File: src/rtl/led_pattern_scheduler.sv
// Mode/speed/pause sequencer for the 16-LED flow bank, driven by three raw buttons.
// Optional auto mode advance after AUTO_TICKS steps: define LED_AUTO_MODE_EN.
module led_pattern_scheduler #(
  parameter int CLK_FREQ   = 100_000_000,
  parameter int BASE_CNT   = 12_500_000,
  parameter int AUTO_TICKS = 32
) (
  input  logic        clk,
  input  logic        rst,
  input  logic        btn_mode,
  input  logic        btn_speed,
  input  logic        btn_pause,
  output logic [15:0] led,
  output logic [1:0]  mode,
  output logic [1:0]  speed,
  output logic        paused,
  output logic        tick
);

  typedef enum logic [1:0] {SHIFT_L, SHIFT_R, PINGPONG, BLINK} mode_t;
  typedef enum logic {LEFT, RIGHT} dir_t;

  if (BASE_CNT < 1 || 64'(BASE_CNT) * 64'd8 >= 64'h1_0000_0000 || AUTO_TICKS < 1 || CLK_FREQ < 1)
  begin : g_bad_params
    $error("led_pattern_scheduler: invalid parameter set");
  end

  // Bit order of the button vectors: 0 mode, 1 speed, 2 pause.
  logic [2:0] btn_raw;
  logic [2:0] sync1_reg;
  logic [2:0] sync2_reg;
  logic [2:0] prev_reg;
  logic [2:0] btn_event;

  assign btn_raw = {btn_pause, btn_speed, btn_mode};

  for (genvar gi = 0; gi < 3; gi++) begin : g_btn
    always_ff @(posedge clk) begin
      if (rst) begin
        sync1_reg[gi] <= 1'b0;
        sync2_reg[gi] <= 1'b0;
        prev_reg[gi]  <= 1'b0;
      end else begin
        sync1_reg[gi] <= btn_raw[gi];
        sync2_reg[gi] <= sync1_reg[gi];
        prev_reg[gi]  <= sync2_reg[gi];
      end
    end
    assign btn_event[gi] = prev_reg[gi] & ~sync2_reg[gi];
  end

  logic [15:0] led_reg,    led_next;
  mode_t       mode_reg,   mode_next;
  logic [1:0]  speed_reg,  speed_next;
  logic        paused_reg, paused_next;
  logic        tick_reg,   tick_next;
  logic [31:0] cnt_reg,    cnt_next;
  dir_t        dir_reg,    dir_next;
  logic [31:0] period;
  logic        wrap;
  logic        auto_adv;
`ifdef LED_AUTO_MODE_EN
  logic [31:0] tick_cnt_reg, tick_cnt_next;
`endif

  always_comb begin
    led_next    = led_reg;
    mode_next   = mode_reg;
    speed_next  = speed_reg;
    paused_next = paused_reg;
    cnt_next    = cnt_reg;
    dir_next    = dir_reg;
    period      = 32'(BASE_CNT) << speed_reg;
    wrap        = !paused_reg && (cnt_reg == period - 32'd1);
    // A button mode/speed event steals the wrap: no tick, no step.
    tick_next   = wrap && !btn_event[0] && !btn_event[1];

    if (btn_event[2]) paused_next = ~paused_reg;
    if (btn_event[1]) speed_next = speed_reg + 2'd1;

    if (btn_event[0] || btn_event[1]) cnt_next = '0;
    else if (!paused_reg) cnt_next = wrap ? 32'd0 : cnt_reg + 32'd1;

`ifdef LED_AUTO_MODE_EN
    tick_cnt_next = tick_cnt_reg;
    auto_adv      = tick_next && (tick_cnt_reg == 32'(AUTO_TICKS - 1));
    if (btn_event[0] || auto_adv) tick_cnt_next = '0;
    else if (tick_next) tick_cnt_next = tick_cnt_reg + 32'd1;
`else
    auto_adv = 1'b0;
`endif

    if (btn_event[0] || auto_adv) begin
      mode_next = mode_t'(mode_reg + 2'd1);
      dir_next  = LEFT;
      case (mode_next)
        SHIFT_L:  led_next = 16'h0001;
        SHIFT_R:  led_next = 16'h8000;
        PINGPONG: led_next = 16'h0001;
        default:  led_next = 16'hFFFF;
      endcase
    end else if (tick_next) begin
      case (mode_reg)
        SHIFT_L:  led_next = {led_reg[14:0], led_reg[15]};
        SHIFT_R:  led_next = {led_reg[0], led_reg[15:1]};
        PINGPONG: begin
          // Direction flips one step before the end so 8000/0001 appear once per sweep.
          if (dir_reg == LEFT) begin
            led_next = led_reg << 1;
            if (led_reg == 16'h4000) dir_next = RIGHT;
          end else begin
            led_next = led_reg >> 1;
            if (led_reg == 16'h0002) dir_next = LEFT;
          end
        end
        default:  led_next = ~led_reg;
      endcase
    end
  end

  always_ff @(posedge clk) begin
    if (rst) begin
      led_reg    <= 16'h0001;
      mode_reg   <= SHIFT_L;
      speed_reg  <= 2'd2;
      paused_reg <= 1'b0;
      tick_reg   <= 1'b0;
      cnt_reg    <= '0;
      dir_reg    <= LEFT;
    end else begin
      led_reg    <= led_next;
      mode_reg   <= mode_next;
      speed_reg  <= speed_next;
      paused_reg <= paused_next;
      tick_reg   <= tick_next;
      cnt_reg    <= cnt_next;
      dir_reg    <= dir_next;
    end
  end

`ifdef LED_AUTO_MODE_EN
  always_ff @(posedge clk) begin
    if (rst) tick_cnt_reg <= '0;
    else     tick_cnt_reg <= tick_cnt_next;
  end
`endif

  assign led    = led_reg;
  assign mode   = mode_reg;
  assign speed  = speed_reg;
  assign paused = paused_reg;
  assign tick   = tick_reg;

endmodule

File: config.mk
export PLATFORM = ihp-sg13g2
export DESIGN_NAME = led_pattern_scheduler
export DESIGN_NICKNAME = d
export VERILOG_FILES = /design/src/rtl/led_pattern_scheduler.sv
export SDC_FILE = /design/constraint.sdc
export NUM_CORES = 1
export LEC_CHECK = 0
export BUFFER_PORTS_ARGS = -buffer_cell sg13g2_buf_2
export CAP_MARGIN = 20
export CORE_ASPECT_RATIO = 1.2
export CORE_MARGIN = 30
export CORE_UTILIZATION = 45
export CTS_CLUSTER_SIZE = 4
export DETAILED_ROUTE_END_ITERATION = 10
export PLACE_DENSITY = 0.66
export SYNTH_ARGS = -nofsm -noshare
export SYNTH_HDL_FRONTEND = slang
export SYNTH_SLANG_ARGS = --single-unit
File: constraint.sdc
create_clock -name clk -period 1.8 [get_ports clk]
set_input_delay 0.09 -clock clk [delete_from_list [all_inputs] [get_ports clk]]
set_output_delay 0.09 -clock clk [all_outputs]
set_load 0.005 [all_outputs]
After elaboration in Yosys (flattened, before gate mapping) --
Cells that the tools add are included.
Word-level totals: flip-flop bits (word level) 64, output and inout bits 22, logic and storage cells 59
Cells by class: $add $sub $neg 4, eq/ne operators 7, shift operators 1, muxes and demuxes 9, bitwise logic cells 8, reduce and logical (&&, ||, !) cells 14
Operators by type and width (count):
- 16-bit 2-to-1 mux | 3
- 16-bit case mux with 3 select lines | 1
- 32-bit by 1-bit adder with 32-bit output (second input constant) | 1
- 32-bit equality test | 1
- 32-bit 2-to-1 mux | 1
- 16-bit case mux with 2 select lines | 1
- 24-bit by 2-bit left shift with 32-bit output (first input constant) | 1
- 32-bit by 1-bit subtractor with 32-bit output (second input constant) | 1
- 16-bit by 15-bit equality test with 1-bit output (second input constant) | 1
- 16-bit by 2-bit equality test with 1-bit output (second input constant) | 1
- 16-bit NOT | 1
- 2-bit OR reduction | 3
- 2-bit by 1-bit adder with 2-bit output (second input constant) | 2
- 2-bit by 1-bit equality test with 1-bit output (second input constant) | 2
- 2-bit equality test (second input constant) | 2
- 2-bit zero test | 2
- 1-bit NOT | 4
- 1-bit bitwise AND | 3
- 1-bit logical AND | 3
- 1-bit zero test | 3
- 1-bit 2-to-1 mux | 3
- 2-bit AND reduction | 1
- 2-bit nonzero test | 1
- 1-bit logical OR | 1

Depth between registers and ports, before layout --
depth in word-level cells 8, mapped depth 11

Worst setup path before layout --
No wires, ideal clock.
path type flip-flop to flip-flop, start register paused_reg (netlist: paused), end register led_reg[8] (netlist: led[8]), library setup time 0.127 ns, arrival time 1.365 ns, data required time 1.673 ns, path slack 0.308 ns, stages on the path, launching flop included 12, path buffers 4, period minus slack after synthesis 1.492 ns, cell sequence dfrbpq_1 buf_16 nor2b_2 nor2b_2 and4_1 nand4_1 buf_4 nor2_2 buf_8 buf_16 mux2_1 a21oi_2
On the way: cells in the longest elaborated chain, start to end 5
Ends and longest elaborated chain:
- from (decl) | line 55 | logic paused_reg, paused_next;
- from (signal assigned) | line 134 | paused_reg <= paused_next;
- 1-bit zero test
- 1-bit logical AND | line 74 | wrap = !paused_reg && (cnt_reg == period - 32'd1);
- 1-bit logical AND (2 in a row) | line 76 | tick_next = wrap && !btn_event[0] && !btn_event[1];
- 2-bit nonzero test (no line)
- to (signal assigned) | line 131 | led_reg <= led_next;
- to (decl) | line 52 | logic [15:0] led_reg, led_next;
Every way passes these cells. A chain may end at the register's enable or synchronous reset.

Worst setup path in the final report --
start register cnt_reg[29], end register cnt_reg[22]
On the way: cells in the longest elaborated chain, start to end 3
Ends and longest elaborated chain:
- from (decl) | line 57 | logic [31:0] cnt_reg, cnt_next;
- from (signal assigned) | line 136 | cnt_reg <= cnt_next;
- 32-bit equality test | line 74
- 1-bit logical AND | line 74
- 32-bit 2-to-1 mux | line 82 | else if (!paused_reg) cnt_next = wrap ? 32'd0 : cnt_reg + 32'd1;
Every way passes these cells.

==> results.json <==
{
  "status": "finished, violations left",
  "violations": "fanout limit",
  "clk_latency_ns": 0.34,
  "relSlewSlack": 0.863,
  "antenna_found_initial": 0,
  "clk_pin_slew_ns": 0.03,
  "std_cell_rows": 36,
  "cp_data_required_time_ns": 2.01,
  "ios": 27,
  "post-cts-setup-buffer-count": 0,
  "io_buffers": 26,
  "drv_fanout": 1,
  "finalPower_uw": 3170,
  "yosysMostFrequentCell": "dfrbpq_1",
  "peakVddDrop_uv": 5180,
  "die_h_um": 200,
  "die_w_um": 177,
  "drv_slew": 0,
  "holdWs_ns": 0.257,
  "startpoint_type": "register",
  "period_minus_slack_ns": 1.65,
  "synth_common_cells": "dfrbpq_1, nor2_1, a21oi_1",
  "place_hpwl_mm": 10.3,
  "rsz0062_at_grt": "false",
  "synth_top_area_frac": 0.427,
  "seq_area_frac_synth": 0.427,
  "power.density_mw_per_mm2": 378,
  "fmax_ghz": 0.606,
  "leakagePower_uw": 0.497,
  "synthesis.area_sq_mm": 0.00734,
  "grt_pass1_vias": 3500,
  "wl_metal4_um": 590,
  "cts_buffers": 17,
  "syn2layout_area_growth_pct": 14.2,
  "design.die.area_sq_mm": 0.0353,
  "fill_cells": 913,
  "maxCapViolCount": 0,
  "dp_slack_ns": 0.0837,
  "crit_chain": "nor4_1 -> and4_1 -> and4_1 -> nand4_1 -> buf_1 -> buf_1 -> a21oi_1 -> nand2b_1 -> a21oi_1",
  "grt_first_pass_wirelength_mm": 21.6,
  "diodes": 0,
  "clock_path_buffers": 2,
  "first_pass_iters": 4,
  "routed_wl_mm": 13.3,
  "cpMaxStageDelayCell": "nand4_1",
  "worst-path-buf-inv": 2,
  "drive_gt1_frac": 0.0987,
  "cp-end-kind": "register",
  "antenna_left": 0,
  "grt_max_degree": 17,
  "setup_tns_ns": 0,
  "max_stage_delay_ns": 0.22,
  "critPathArrivalTime_ns": 1.86,
  "metal3WireLength_mm": 5.23,
  "n_tap_cell": 0,
  "utilization": 0.531,
  "largest_reg_flops": 32,
  "fin_ws_ns": 0.150,
  "synth_seq_cells": 64,
  "route.detailed.drc": 0,
  "gp_congestion": 0.498,
  "synth_top_area_cell": "dfrbpq_1",
  "synthTopCellsByArea": "dfrbpq_1, a21oi_1, nor2_1",
  "track_usage": 0.0531,
  "wl_per_cell_um": 22.3,
  "coreArea_sq_mm": 0.0158,
  "cts_tree": "done",
  "wl_metal2_mm": 7.47,
  "crit_family": "simple AND/OR/NAND/NOR gates",
  "vias": 3588,
  "start_util": 0.465,
  "fin_skew_ns": 0.00636,
  "ys_types": 35,
  "hold_class": "reg2reg",
  "tightest_slew_ns": 0.344,
  "htree_levels": 4,
  "final-setup-viol-count": 0,
  "crit_fanout": 6,
  "syn_inst": 481,
  "cts_root_buf": "buf_4",
  "layout.nets": 605,
  "synth_area_per_cell_sq_um": 15.3,
  "hold_viol_final": 0,
  "crit_type": "reg2reg",
  "period_share": 0.917,
  "ys.flop_type": "dfrbpq_1",
  "clock-sinks": 64,
  "drtIter0Drc": 245,
  "synth_warnings": 1,
  "grt_overflow": 0,
  "via_per_inst": 6.00
}
## what timing repair did
item | 4_1_cts | 5_1_grt
hold endpoints to repair | 6 | 0
hold buffers | 4 | 0
resized for setup | 0 | 2
setup endpoints to repair | 0 | 16
## metrics by stage
stage / area [sq um] / std cells
floorplan: 7800 / 544
global placement: 7930 / 577
detailed placement: 7930 / 577
CTS: 8380 / 598
global route: 8390 / 598
finish: 8390 / 598
## where the power goes
group | switching [uW] | internal, uW
Combinational | 86.1 | 63.0
Clock | 385 | 668
Sequential | 19.6 | 1950
Total | 491 | 2680
## final timing paths
| kind | from | endpoint | slack [ns] | cells past startpoint |
|---|---|---|---|---|
| setup / recovery | cnt_reg[29]$_SDFFE_PP0N_ | cnt_reg[22]$_SDFFE_PP0N_ | 0.15 | 9 |
| hold / removal | sync1_reg[2]$_SDFF_PP0_ | sync2_reg[2]$_SDFF_PP0_ | 0.26 | 1 |
| setup reg to reg | cnt_reg[29]$_SDFFE_PP0N_ | cnt_reg[22]$_SDFFE_PP0N_ | 0.15 | 9 |
| hold reg to reg | sync1_reg[2]$_SDFF_PP0_ | sync2_reg[2]$_SDFF_PP0_ | 0.26 | 1 |
## final cells by class
class | count | area, sq um | area share
tie cells | 64 | 464 | 0.0554
repair buffers | 81 | 675 | 0.0805
flip-flops and latches | 64 | 3140 | 0.374
inverters | 23 | 125 | 0.0149
multi-input cells | 349 | 3590 | 0.429
clock buffers | 17 | 392 | 0.0467
## metal layers
| metal | track usage | share of wire | vias up |
|---|---|---|---|
| Metal5 | 0 | 0.0014 | - |
| Metal4 | 0 | 0.044 | 3 |
| Metal3 | 0.0749 | 0.39 | 114 |
| Metal2 | 0.146 | 0.56 | 1593 |
| Metal1 | - | - | 1878 |
## kinds of logic after synthesis
kind of cell           Yosys count  synth area share
multiplexers                    17            0.0420
flip-flops                      64             0.427
other                            1          0.000988
buffers and inverters           67            0.0825
AO/OA/AOI/OAI                   92             0.128
XOR/XNOR                        23            0.0455
AND/OR/NAND/NOR                217             0.274
## placed cells by master, fill, tap and decap left out, types with 16 or more instances in the layout
master / netlist / final
a21oi_1: 40 / 40
a22oi_1: 16 / 16
buf_1: 30 / 49
buf_2: 7 / 28
buf_8: 4 / 16
dfrbpq_1: 64 / 64
inv_1: 23 / 23
mux2_1: 17 / 17
nand2_1: 25 / 25
nand2b_1: 22 / 22
nor2_1: 45 / 45
nor2b_1: 27 / 27
nor3_1: 24 / 24
o21ai_1: 19 / 19
tiehi: 1 / 64
No activity file was read; power rests on OpenSTA's default activity.
